==> config.mk <==
export PLATFORM = asap7
export DESIGN_NAME = hazard_ctrl_param
export DESIGN_NICKNAME = d
export VERILOG_FILES = /design/src/rtl/hazard_ctrl_param.sv
export SDC_FILE = /design/constraint.sdc
export NUM_CORES = 1
export LEC_CHECK = 0
export BUFFER_PORTS_ARGS = -buffer_cell BUFx4_ASAP7_75t_R
export CELL_PAD_IN_SITES_DETAIL_PLACEMENT = 1
export CELL_PAD_IN_SITES_GLOBAL_PLACEMENT = 2
export CORE_MARGIN = 1
export CORE_UTILIZATION = 31
export CORNER = TC
export CTS_CLUSTER_DIAMETER = 30
export DETAILED_ROUTE_END_ITERATION = 8
export GPL_ROUTABILITY_DRIVEN = 0
export HOLD_SLACK_MARGIN = 10.0
export PLACE_DENSITY = 0.87
export SLEW_MARGIN = 5
export SYNTH_ARGS = -nofsm -noshare
export SYNTH_HDL_FRONTEND = slang
export SYNTH_SLANG_ARGS = --single-unit
==> constraint.sdc <==
# times in ps, capacitances in fF
create_clock -name clk -period 560 [get_ports clk]
set_input_delay 56 -clock clk [delete_from_list [all_inputs] [get_ports clk]]
set_output_delay 56 -clock clk [all_outputs]
set_load 1 [all_outputs]
==> src/rtl/hazard_ctrl_param.sv <==
// hazard_ctrl_param: pipeline hazard controller (load-use stall, forwarding, branch flush, dmem freeze, halt drain)
module hazard_ctrl_param #(
  parameter int REG_W        = 3,
  parameter int LOAD_BUBBLES = 1,
  parameter int DRAIN_CYC    = 4
) (
  input  logic             clk,
  input  logic             rst,
  input  logic [2:0]       pc_src,
  input  logic             halt_req,
  input  logic             dmem_busy,
  input  logic [REG_W-1:0] if_id_rs,
  input  logic [REG_W-1:0] if_id_rt,
  input  logic             if_id_rs_vld,
  input  logic             if_id_rt_vld,
  input  logic             id_ex_mem_read,
  input  logic [REG_W-1:0] id_ex_rs,
  input  logic [REG_W-1:0] id_ex_rt,
  input  logic             ex_mem_reg_write,
  input  logic [REG_W-1:0] ex_mem_rd,
  input  logic             mem_wb_reg_write,
  input  logic [REG_W-1:0] mem_wb_rd,
  output logic             pc_hold,
  output logic             fd_hold,
  output logic             de_hold,
  output logic             em_hold,
  output logic             mw_hold,
  output logic             fd_nop,
  output logic             de_nop,
  output logic [1:0]       fwd_a,
  output logic [1:0]       fwd_b,
  output logic             halted
);
  typedef enum logic [1:0] {RUN, LSTALL, DRAIN, HALTED} state_t;
  state_t state, state_nx;
  logic [2:0] bubble_cnt, bubble_cnt_nx;
  logic [3:0] drain_cnt, drain_cnt_nx;
  logic taken, luh, flow, stall, fetch_stop, flush;
  assign taken = pc_src == 3'b010 || pc_src == 3'b011;
  assign luh = id_ex_mem_read && ((if_id_rs_vld && id_ex_rt == if_id_rs) || (if_id_rt_vld && id_ex_rt == if_id_rt));
  assign fwd_a = (ex_mem_reg_write && ex_mem_rd == id_ex_rs) ? 2'b10 : (mem_wb_reg_write && mem_wb_rd == id_ex_rs) ? 2'b01 : 2'b00;
  assign fwd_b = (ex_mem_reg_write && ex_mem_rd == id_ex_rt) ? 2'b10 : (mem_wb_reg_write && mem_wb_rd == id_ex_rt) ? 2'b01 : 2'b00;
  always_ff @(posedge clk) begin
    if (rst) begin
      state      <= RUN;
      bubble_cnt <= '0;
      drain_cnt  <= '0;
    end else begin
      state      <= state_nx;
      bubble_cnt <= bubble_cnt_nx;
      drain_cnt  <= drain_cnt_nx;
    end
  end
  always_comb begin
    state_nx      = state;
    bubble_cnt_nx = bubble_cnt;
    drain_cnt_nx  = drain_cnt;
    if (!dmem_busy) begin
      case (state)
        RUN: begin
          if (!taken && halt_req) begin
            state_nx     = DRAIN;
            drain_cnt_nx = 4'(DRAIN_CYC - 1);
          end else if (!taken && luh && LOAD_BUBBLES > 1) begin
            state_nx      = LSTALL;
            bubble_cnt_nx = 3'(LOAD_BUBBLES - 1);
          end
        end
        LSTALL: begin
          state_nx      = (taken || bubble_cnt == 3'd1) ? RUN : LSTALL;
          bubble_cnt_nx = taken ? 3'd0 : bubble_cnt - 3'd1;
        end
        DRAIN: begin
          state_nx     = (drain_cnt == 4'd0) ? HALTED : DRAIN;
          drain_cnt_nx = (drain_cnt == 4'd0) ? drain_cnt : drain_cnt - 4'd1;
        end
        default: state_nx = HALTED;
      endcase
    end
  end
  // flow: not frozen by memory; a taken branch in RUN/LSTALL overrides halt and stall
  always_comb begin
    flow       = !dmem_busy;
    flush      = flow && taken && (state == RUN || state == LSTALL);
    stall      = flow && !taken && ((state == LSTALL) || (state == RUN && !halt_req && luh));
    fetch_stop = flow && (state == DRAIN || state == HALTED || (state == RUN && !taken && halt_req));
    pc_hold    = dmem_busy || stall || fetch_stop;
    fd_hold    = dmem_busy || stall;
    de_hold    = dmem_busy;
    em_hold    = dmem_busy;
    mw_hold    = dmem_busy;
    fd_nop     = flush || fetch_stop;
    de_nop     = flush || stall;
    halted     = state == HALTED;
  end
endmodule
# Word level (Yosys, flattened, before mapping)
# Index checks and enable logic that the tools add are counted.
word_totals:
  reg_bits: 9
  latch_bits: 0
  mem_bits_rw: 0
  mem_bits_ro: 0
  in_bits: 30
  out_inout_bits: 12
  wordCells: 69
  mem_count: 0
classes:
  add_sub_neg: 2
  n_mul: 0
  n_div: 0
  magnitude_cmp: 0
  n_eq_ne: 14
  shift: 0
  muxes: 12
  n_bitwise: 1
  n_reduce_logical: 37
ops:
  columns: ["op", "count"]
  rows:
  - ["$eq 3x3->1", 6]
  - ["$logic_and 1x1->1", 17]
  - ["$logic_or 1x1->1", 11]
  - ["$mux 4", 2]
  - ["$pmux 4 s2", 1]
  - ["$eq 3x2->1 const B", 2]
  - ["$mux 2", 3]
  - ["$pmux 2 s3", 1]
  - ["$eq 2x2->1 const B", 2]
  - ["$logic_not 4->1", 1]
  - ["$mux 1", 4]
  - ["$ne 2x2->1 const B", 2]
  - ["$reduce_and 2->1", 2]
  - ["$reduce_and 4->1", 1]
  - ["$sub 4x1->4 const B", 1]
  - ["$eq 3x1->1 const B", 1]
  - ["$logic_not 1->1", 3]
  - ["$mux 3", 1]
  - ["$sub 3x1->3 const B", 1]
  - ["$eq 2x1->1 const B", 1]
  - ["$logic_not 2->1", 1]
  - ["$reduce_bool 2->1", 1]
  - ["$not 1->1", 1]

# Logic depth before layout (Yosys ltp)
# Gate-level depths: netlist of the first run.
logic_depth:
  ltp_word: 9
  mapped_depth: 5
  ltp_nobuf: 4

# Least setup slack after synthesis of the first run
# OpenSTA, ideal clock, no wires.
synth_path:
  path_kind: "input to output"
  from: "in id_ex_rt[2]"
  to: "out pc_hold"
  t_arrival_ps: 159.7
  required_time_ps: 504.0
  setup_slack_ps: 344.3
  cell_stages: 4
  n_path_buf: 0
  cell_sequence: "XNOR2x2 AND4x1 OA21x2 OA21x2"
synth_via:
  elab_chain_len: 9
  elab_cells_between_ends: 11
  classes_between: "2 x eq/ne; 9 x reduce/logical"
synth_lines:
  columns: ["element", "line", "rtl"]
  rows:
  - ["from (decl)", "18", "input logic [REG_W-1:0] id_ex_rt,"]
  - ["$eq 3x3->1", "40", "assign luh = id_ex_mem_read && ((if_id_rs_vld && id_ex_rt == if_id_rs) || (if_id_rt_vld && id_ex_rt == if_id_r ..."]
  - ["$logic_and 1x1->1", "40", null]
  - ["$logic_or 1x1->1 (*)", "40", null]
  - ["$logic_and 1x1->1 (*)", "40", null]
  - ["$logic_and 1x1->1 (*)", "85", "stall = flow && !taken && ((state == LSTALL) || (state == RUN && !halt_req && luh));"]
  - ["$logic_or 1x1->1 (*)", "85", null]
  - ["$logic_and 1x1->1 (*)", "85", null]
  - ["$logic_or 1x1->1 (*) (2 in a row)", "87", "pc_hold = dmem_busy || stall || fetch_stop;"]
  - ["to (decl)", "23", "output logic pc_hold,"]
# Mark *: on every way between the ends. The rest lies on a longest branch, timed or not.

# Final worst setup path of the first run
layout_path:
  from: "reg state[1]"
  to: "out pc_hold"
layout_via:
  elab_chain_len: 7
  elab_cells_between_ends: 15
  classes_between: "3 x eq/ne; 12 x reduce/logical"
layout_lines:
  columns: ["element", "line", "rtl"]
  rows:
  - ["from (decl)", "35", "state_t state, state_nx;"]
  - ["from (signal assigned)", "49", "state <= state_nx;"]
  - ["$logic_not 2->1", "85, 86", null]
  - ["$logic_and 1x1->1 (2 in a row)", "85", null]
  - ["$logic_or 1x1->1", "85", null]
  - ["$logic_and 1x1->1", "85", null]
  - ["$logic_or 1x1->1", "87", null]
  - ["$logic_or 1x1->1 (*)", "87", null]
# Marked as above.

==> results of run 1 <==
## cell usage in the layout, fill, tap and decap left out, drive strengths merged, types with 2 or more instances in the layout
| cell type | synthesis | final |
|---|---|---|
| AO32 | 2 | 2 |
| NOR2 | 9 | 9 |
| BUF | 5 | 44 |
| NAND2 | 2 | 2 |
| AND2 | 5 | 5 |
| OA211 | 3 | 3 |
| INV | 14 | 14 |
| AO21 | 7 | 7 |
| AND3 | 4 | 4 |
| XOR2 | 7 | 7 |
| XNOR2 | 14 | 14 |
| AND4 | 6 | 6 |
| DFFHQN | 9 | 9 |
| OR4 | 6 | 6 |
| OA21 | 8 | 8 |
## worst register-to-register path, stage delays in order (launching register included)
cell,delay [ps]
DFFHQNx1,89
INVx2,41
OR4x1,46
XNOR2x2,28
NOR2x1,10
## cell type report
cell class | count | share of cell area, %
multi-input cells | 81 | 51.3
repair buffers | 40 | 22.1
flip-flops and latches | 9 | 14.2
well taps | 46 | 7.26
inverters | 14 | 3.63
clock buffers | 4 | 1.58
## worst paths after layout
path / start / to / slack (ps) / cells after the start
worst max register to register: state[1] / bubble_cnt[1] / 336 / 4
worst max-delay path: state[1] / pc_hold / 242 / 4
worst min register to register: drain_cnt[3] / drain_cnt[3] / 56 / 1
worst min-delay path: rst / drain_cnt[3] / 38 / 2
## layer usage
layer	up-vias	GRT usage [%]	part of all wire (%)
M7	-	0	0
M6	0	0	0
M5	0	2.05	4.5
M4	15	3.66	12
M3	57	11.2	46
M2	561	11.2	36
M1	454	-	-
## metrics by stage
stage / std cells / utilization (%) / instance area [um^2]
6_report: 194 / 45.9 / 18.5
5_1_grt: 194 / 45.9 / 18.5
4_1_cts: 194 / 45.9 / 18.5
3_5_place_dp: 190 / 45.2 / 18.2
3_3_place_gp: 190 / 45.2 / 18.2
2_1_floorplan: 109 / - / 13.2
## power groups by stage
stage               clock [W]  sequential, W  combinational (W)
floorplan                   0      0.0000235          0.0000236
CTS                 0.0000137      0.0000243          0.0000332
detailed placement          0      0.0000250          0.0000331
global route        0.0000144      0.0000245          0.0000344
global placement            0      0.0000250          0.0000327
finish              0.0000136      0.0000243          0.0000330
## kinds of logic (layout without fill, tap and decap cells)
group / after synthesis / in the layout / share of synthesized area, %
AOI/OAI and AO/OA: 24 / 24 / 20.2
xor gates and xnor gates: 21 / 21 / 25.6
buffers and inverters: 19 / 58 / 8.29
DFF: 9 / 9 / 19.9
and+or+nand+nor: 36 / 36 / 26.0
## registers in the layout (all words and copies together) (netlist names)
register / count
bubble_cnt: 3
state: 2
drain_cnt: 4
==> metrics.csv, run 1 <==
stage,metric,value,unit
placed_design,Place WS,287,ps
cts,CTS tree,built,
floorplan,# rows,23,
sta,final setup violation count,0,
sta,Worst-Margin Slew,92.4,ps
finish,Area Growth Syn to Fin,40.1,%
cts,clock root cell,BUFx2,
cts,Hold Buf Count CTS,0,
global_route,GRT Overall Usage,5.73,%
route,wire length on M2,113,um
logic_synthesis,most frequent cell after synthesis,XNOR2x2,
sta,fmax,3.14,GHz
sta,final worst setup slack,242,ps
critical_path,crit end category,output pin,
route,Iteration-0 DRC Markers,14,
critical_path,CP bufs+invs,2,
route,DR WL/cell,1.61,um
sta,minimum clock period,318,ps
sta,RSZ-0062 raised after global routing,false,
finish,Filler cells,276,
critical_path,Crit Path Max Fanout,11,
critical_path,"slowest stage cell, crit path",DFFHQNx1,
sta,clock skew,2.06,ps
placed_design,estimated wirelength of the detail-placed design,272,um
route,DR WL M4,39,um
critical_path,CP Class,register to output pin,
sta,Tcrit/Tclk final,56.8,%
logic_synthesis,post-synthesis sequential area ratio,19.9,%
global_route,vias in the first global route,1205,
critical_path,Worst Setup Start Kind,register,
power_and_ir_drop,Sw Ratio,30.2,%
cts,Post-CTS Setup Inserts,0,
sta,Final TNS setup,0,ps
power_and_ir_drop,Pwr Total,0.0000708,W
critical_path,WP data arrival,262,ps
route,vias per cell,5.60,
logic_synthesis,Syn Nets,139,
power_and_ir_drop,Cell Pwr Density,3830,nW/um^2
power_and_ir_drop,Psw,0.0000214,W
floorplan,Initial Util,32.8,%
outcome,outcome,finished clean,
sta,Min Hold Slack,38.0,ps
finish,share of layout cells above drive strength 1,59.5,%
logic_synthesis,"area leader, netlist",DFFHQNx1,
global_route,largest net degree at the start of global routing,12,
logic_synthesis,cell area after synthesis,13.2,um^2
floorplan,I/O pins,42,
route,drt first pass iters,2,
floorplan,Die ar.,72.7,um^2
finish,# nets final,179,
finish,multi-input logic area,9.48,um^2
sta,Hold Fails Final Rpt,0,
worst_hold_path,worst hold path type,primary input to register,
power_and_ir_drop,Comb power frac,46.6,%
power_and_ir_drop,clock power share,19.2,%
sta,"Slew Viols, Final",0,
finish,register cell area after layout,2.62,um^2
route,DR DRC count,0,
logic_synthesis,asr flop ratio synth,0,%
logic_synthesis,yosys warns,1,
floorplan,Die Y,8.52,um
critical_path,Crit path max-delay family,flip-flops,
global_route,GRT Residual Overflow,0,
sta,Max transition margin,71.1,%
floorplan,Die Wd,8.52,um
cts,post-cts sizing count,0,
logic_synthesis,Mapped Cells,109,
cts,worst skew pair latency,38,ps
cts,Worst-path clk slew,18,ps
logic_synthesis,syn avg cell area,0.121,um^2
power_and_ir_drop,static leakage,16.1,nW
logic_synthesis,Cell variety after synth,30,
logic_synthesis,Synth Register Bits,9,
logic_synthesis,Synth area leaders,"DFFHQNx1 20%, XNOR2x2 17%, XOR2x2 7.3%",
route,vias,1087,
global_route,first-pass GRT wire length,522,um
power_and_ir_drop,Peak VDD IR,1030,uV
route,DRT Wirelength,313,um
logic_synthesis,post-synth top area share,19.9,%
cts,CTS sink count,9,
power_and_ir_drop,internal power,0.0000494,W
logic_synthesis,commonest register cell after synthesis,DFFHQNx1,
critical_path,"Largest stage delay, worst path",89,ps
logic_synthesis,Post-synth top cells,"14 x XNOR2x2, 11 x INVx1, 9 x DFFHQNx1, 9 x NOR2x1, 8 x OA21x2",
placed_design,port bufs,40,
floorplan,core outline area,40.2,um^2
run,number of max-cap violations,0,
route,Detail Route M3 WL,145,um
cts,clk buf depth,2,
finish,diode count,0,
critical_path,Crit path required time,504,ps
critical_path,cells along the critical path,"INVx2, OR4x1, OA21x2, BUFx4",
cts,CTS buffer count,3,
cts,CTS HTree Levels,1,
route,Routed Antenna Nets,0,
power_and_ir_drop,sequential fraction of design power,34.3,%
Note: power is estimated with default switching activity, not from simulation.
==> inputs of run 2 (changes only) <==
CORE_UTILIZATION = 26   (was 31)
PLACE_DENSITY = 0.78   (was 0.87)
clock period = 275 ps   (was 560 ps; I/O delays follow)
==> run 2 against run 1 <==
Worst setup slack worse by 220 ps. Worst hold slack worse by 16 ps. Via count is 1.5% higher. Largest cell class unchanged. Final cell count up 4.6%. Largest power group unchanged. Clock power grew 110%. Clock skew about the same. Global-route usage shrank 0.81 points. Combinational power grew 110%. Sequential power is 95% higher. Design area rose by 2.3%. Non-clock buffer count up 3. Register-to-register slack worse by 260 ps.
==> metrics.csv, run 2 (synthesis gave the netlist of run 1 again) <==
stage,metric,value,unit,change
finish,Final Cell Area,18.9,um^2,+2.3%
finish,"Most flops, register",drain_cnt,,
route,DR WL M4,31,um,-21%
worst_hold_path,hold depth,3,,+1
finish,max FFs per register,4,,unchanged
critical_path,R2R Setup Slk,75,ps,-261 ps
route,DR WL/cell,1.56,um,-3.5%
finish,diode count,0,,unchanged
cts,clock root cell,BUFx2,,
cts,Post-CTS Setup Inserts,0,,unchanged
route,Detail Route M3 WL,156,um,+7.6%
finish,Post-Route Utilization,38.1,%,-7.9 points
route,vias per cell,5.43,,-3.0%
global_route,GRT Residual Overflow,0,,unchanged
route,Routed Antenna Nets,0,,unchanged
critical_path,CP Class,register to output pin,,
cts,post-cts sizing count,0,,unchanged
worst_hold_path,WHS Endpoint,drain_cnt[3],,
critical_path,CP bufs+invs,2,,unchanged
sta,fmax,3.94,GHz,
power_and_ir_drop,static leakage,16.5,nW,+2.3%
critical_path,Crit Path Max Fanout,10,,-1
floorplan,core outline area,49.7,um^2,+23%
cts,CTS sink count,9,,unchanged
route,wire length on M2,108,um,-4.4%
sta,Hold Fails Final Rpt,0,,unchanged
placed_design,estimated wirelength of the detail-placed design,282,um,+3.6%
critical_path,WP data arrival,226,ps,-36 ps
cts,clk buf depth,2,,unchanged
floorplan,Die ar.,83.2,um^2,+15%
sta,minimum clock period,254,ps,
finish,# nets final,182,,+1.7%
critical_path,Crit path required time,248,ps,-257 ps
cts,CTS HTree Levels,1,,unchanged
sta,final worst setup slack,21.1,ps,-221 ps
route,DR DRC count,0,,unchanged
run,number of max-cap violations,0,,unchanged
sta,Max transition margin,85.6,%,+14 points
sta,Tcrit/Tclk final,92.3,%,
floorplan,Die Y,9.12,um,+7.0%
finish,Regs by FF count,"drain_cnt: 4 flops, bubble_cnt: 3 flops, state: 2 flops",,
global_route,GRT Overall Usage,4.92,%,-0.81 points
sta,"Slew Viols, Final",0,,unchanged
floorplan,# rows,26,,+13%
critical_path,Crit path max-delay family,flip-flops,,
floorplan,I/O pins,42,,unchanged
power_and_ir_drop,Pwr Total,0.000146,W,+110%
worst_hold_path,worst hold path type,primary input to register,,
cts,Worst-path clk slew,18,ps,about the same
placed_design,Area after DPL,18.5,um^2,+1.9%
global_route,first-pass GRT wire length,536,um,+2.7%
floorplan,Initial Util,26.6,%,-6.2 points
critical_path,crit end category,output pin,,
finish,Area Growth Syn to Fin,43.3,%,
critical_path,FF-to-FF Start,state[1],,
cts,CTS tree,built,,
critical_path,cells along the critical path,"INVx2, OR4x1, OA21x2, BUFx4",,
placed_design,port bufs,40,,unchanged
critical_path,"Largest stage delay, worst path",68,ps,-21 ps
cts,worst skew pair latency,39,ps,about the same
sta,RSZ-0062 raised after global routing,false,,
sta,clock skew,2.09,ps,+0.0325 ps
route,DRT Wirelength,316,um,+0.96%
outcome,outcome,finished clean,,
route,topmost layer with routed signal wires,M5,,
sta,final setup violation count,0,,unchanged
finish,"most common cell after layout, fill and taps aside",BUFx4,,
sta,Final TNS setup,0,ps,unchanged
cts,CTS buffer count,3,,unchanged
critical_path,RR Endpoint,drain_cnt[1],,
power_and_ir_drop,Cell Pwr Density,7740,nW/um^2,+100%
worst_hold_path,HP Start,rst,,
route,drt first pass iters,2,,unchanged
placed_design,Place WS,59.0,ps,-228 ps
finish,share of layout cells above drive strength 1,60.3,%,+0.81 points
route,vias,1103,,+1.5%
cts,Hold Buf Count CTS,1,,+1
route,Iteration-0 DRC Markers,1,,-13
critical_path,"slowest stage cell, crit path",DFFHQNx1,,
critical_path,Worst Setup Start Kind,register,,
power_and_ir_drop,Peak VDD IR,1290,uV,+26%
sta,Worst-Margin Slew,46.2,ps,-46.2 ps
global_route,vias in the first global route,1215,,+0.83%
critical_path,FF-to-FF path depth,4,,unchanged
finish,most frequent cells in the layout,"40 x BUFx4, 14 x XNOR2x2, 11 x INVx1",,
floorplan,Die Wd,9.12,um,+7.0%
global_route,largest net degree at the start of global routing,12,,unchanged
==> run 2: power breakdown <==
part | leakage, nW | switching [W] | internal [W]
clock network | 0.273 | 0.0000135 | 0.0000147
logic | 14.2 | 0.0000276 | 0.0000431
registers | 2.00 | 0.00000319 | 0.0000442
==> run 2: layout make-up <==
| type | instances | area, um^2 |
|---|---|---|
| clock buffer | 4 | 0.292 |
| fill | 311 | 30.7 |
| tap | 52 | 1.52 |
| multi-input combinational | 81 | 9.48 |
| inverter | 14 | 0.671 |
| timing repair buffer | 43 | 4.33 |
| sequential | 9 | 2.62 |
==> run 2: worst max-delay path by stage <==
stage / from / endpoint / slack, ps / depth (start not counted)
floorplan: drain_cnt[2] / drain_cnt[2] / 82 / 4
global placement: id_ex_rt[0] / pc_hold / 60 / 6
detailed placement: id_ex_rt[0] / pc_hold / 59 / 6
CTS: state[1] / pc_hold / 18 / 4
global route: state[1] / pc_hold / 11 / 4
finish: state[1] / pc_hold / 21 / 4
==> run 2: routing by layer <==
layer	up-vias	track usage, %
M6	0	0
M7	-	0
M1	459	-
M5	0	2.75
M3	70	10.5
M2	548	8.17
M4	26	2.54
==> run 2: per-stage QoR <==
step / std cells / hold slack, ps
detailed placement: 198 / 51.4
global placement: 198 / 51.4
global route: 203 / 22.5
CTS: 203 / 22.0
floorplan: 109 / 23.2
finish: 203 / 22.4
==> run 2: worst register-to-register path, stage delays in order, from the launching register on <==
cell and delay, ps:
DFFHQNx1 67, BUFx3 34, OR5x1 48, AND2x2 21, OA31x2 26
==> inputs of run 3 (changes only) <==
PLACE_DENSITY = not set   (was 0.78)
PLACE_DENSITY_LB_ADDON = 0.1   (was not set)
==> run 3 against run 2 <==
Clock power is 4% higher. Routed wire length grew 1.3%. Die area is the same. Global-route usage barely moved. Design area barely moved. Fmax down 2.0%. Critical path depth unchanged. Clock skew about the same. Sequential share of layout area up 0.066 points. Combinational power is essentially flat. Total power up 0.89%. Critical path type unchanged. Critical endpoint unchanged. Largest cell class unchanged.
==> metrics.csv, run 3 (synthesis gave the netlist of run 1 again) <==
stage,metric,value,unit,change
critical_path,Worst Setup Start Kind,register,,
route,DR WL/cell,1.58,um,+1.3%
route,wire length on M2,126,um,+17%
sta,Hold Fails Final Rpt,0,,unchanged
critical_path,WP data arrival,231,ps,+5 ps
route,Iteration-0 DRC Markers,18,,+17
global_route,grt M2 use,10.1,%,+2.0 points
sta,Worst-Margin Slew,48.9,ps,+2.76 ps
sta,RSZ-0062 raised after global routing,false,,
outcome,outcome,finished clean,,
global_route,vias in the first global route,1254,,+3.2%
critical_path,crit end category,output pin,,
global_route,largest net degree at the start of global routing,12,,unchanged
critical_path,"Largest stage delay, worst path",72,ps,+4 ps
cts,CTS buffer count,3,,unchanged
power_and_ir_drop,Peak VDD IR,1300,uV,+0.40%
floorplan,core outline area,49.7,um^2,unchanged
global_route,M4 Use GR,3.21,%,+0.67 points
cts,clock root cell,BUFx2,,
route,vias per cell,5.57,,+2.4%
critical_path,WP depth,4,,unchanged
sta,Min Hold Slack,22.0,ps,-0.372 ps
finish,share of layout cells above drive strength 1,60.9,%,+0.66 points
sta,clock skew,2.13,ps,+0.0399 ps
finish,max FFs per register,4,,unchanged
cts,CTS HTree Levels,1,,unchanged
global_route,GRT Residual Overflow,0,,unchanged
critical_path,cells along the critical path,"INVx2, OR4x1, OA21x2, BUFx4",,
floorplan,Die ar.,83.2,um^2,unchanged
sta,final setup violation count,0,,unchanged
sta,Max transition margin,84.7,%,-0.86 points
route,DR DRC count,0,,unchanged
sta,fmax,3.86,GHz,-2.0%
floorplan,Initial Util,26.6,%,unchanged
run,number of max-cap violations,0,,unchanged
sta,Tcrit/Tclk final,94.2,%,+1.8 points
finish,"Most flops, register",drain_cnt,,
route,DR WL M4,29,um,-6.5%
sta,"Slew Viols, Final",0,,unchanged
route,vias,1130,,+2.4%
floorplan,I/O pins,42,,unchanged
global_route,M3 usage,8.69,%,-1.8 points
placed_design,estimated wirelength of the detail-placed design,282,um,unchanged
placed_design,port bufs,40,,unchanged
worst_hold_path,worst hold path type,primary input to register,,
critical_path,CP bufs+invs,2,,unchanged
critical_path,Crit path max-delay family,flip-flops,,
cts,Worst-path clk slew,19,ps,about the same
global_route,first-pass GRT wire length,541,um,+0.93%
finish,diode count,0,,unchanged
power_and_ir_drop,Cell Pwr Density,7800,nW/um^2,+0.82%
cts,CTS sink count,9,,unchanged
sta,minimum clock period,259,ps,+5.05 ps
finish,most frequent cells in the layout,"40 x BUFx4, 14 x XNOR2x2, 11 x INVx1",,
critical_path,FF-to-FF path depth,4,,unchanged
finish,Regs by FF count,"drain_cnt: 4 flops, bubble_cnt: 3 flops, state: 2 flops",,
worst_hold_path,hold depth,3,,unchanged
finish,# nets final,182,,unchanged
power_and_ir_drop,static leakage,16.5,nW,+0.32%
critical_path,Crit Path Max Fanout,10,,unchanged
route,Routed Antenna Nets,0,,unchanged
sta,Final TNS setup,0,ps,unchanged
floorplan,Die Wd,9.12,um,unchanged
cts,CTS tree,built,,
finish,Area Growth Syn to Fin,43.4,%,about the same
cts,clk buf depth,2,,unchanged
critical_path,Crit path required time,248,ps,about the same
cts,worst skew pair latency,39,ps,about the same
route,drt first pass iters,3,,+1
finish,Filler cells,327,,+5.1%
route,Detail Route M3 WL,139,um,-11%
global_route,most crowded layer after global routing,M2,,
route,DRT Wirelength,320,um,+1.3%
finish,"most common cell after layout, fill and taps aside",BUFx4,,
critical_path,CP Class,register to output pin,,
floorplan,Die Y,9.12,um,unchanged
cts,Post-CTS Setup Inserts,0,,unchanged
critical_path,"slowest stage cell, crit path",DFFHQNx2,,
floorplan,# rows,26,,unchanged
global_route,GRT Overall Usage,4.93,%,+0.015 points
-- run 3: power by group --
group	total [W]	internal (W)	switching, W
Sequential	0.0000478	0.0000442	0.00000360
Clock	0.0000292	0.0000147	0.0000145
Combinational	0.0000706	0.0000431	0.0000276
-- run 3: final timing paths --
kind / startpoint / to / slack (ps)
worst max register to register: state[1] / drain_cnt[2] / 74
worst max-delay path: state[1] / pc_hold / 16
worst min register to register: drain_cnt[3] / drain_cnt[3] / 54
worst min-delay path: rst / drain_cnt[3] / 22
-- run 3: timing repair --
action / CTS / global route
hold buffers: 1 / 0
endpoints found under the setup margin: 0 / 1
endpoints found under the hold margin: 1 / 0
gates resized for setup: 0 / 1
-- run 3: cell type report --
class                      instances  area (um^2)  area share, %
multi-input combinational         81         9.48           50.1
sequential                         9         2.64           13.9
tap                               52         1.52           8.01
inverter                          14        0.671           3.54
timing repair buffer              43         4.33           22.9
clock buffer                       4        0.292           1.54
-- run 3: metal layers --
metal,up-vias,share of wire [%]
M1,460,-
M2,589,39
M3,54,43
M4,27,9.1
M5,0,7.5
M6,0,0
M7,-,0
-- run 3: worst register-to-register path: cells and delay by family, from the launching register on --
family | cells | stage delay [ps]
DFF | 1 | 76
and+or+nand+nor | 1 | 45
buffers and inverters | 2 | 43
AOI/OAI and AO/OA | 1 | 28
-- run 3: metrics by stage --
stage	worst slack [ps]	util [%]	cells	instance area [um^2]	power (W)
3_3_place_gp	53.0	37.3	198	18.5	0.000120
3_5_place_dp	52.5	37.3	198	18.5	0.000120
2_1_floorplan	82.1	-	109	13.2	0.0000958
6_report	16.1	38.1	203	18.9	0.000148
4_1_cts	5.44	38.1	203	18.9	0.000148
5_1_grt	6.91	38.1	203	18.9	0.000153
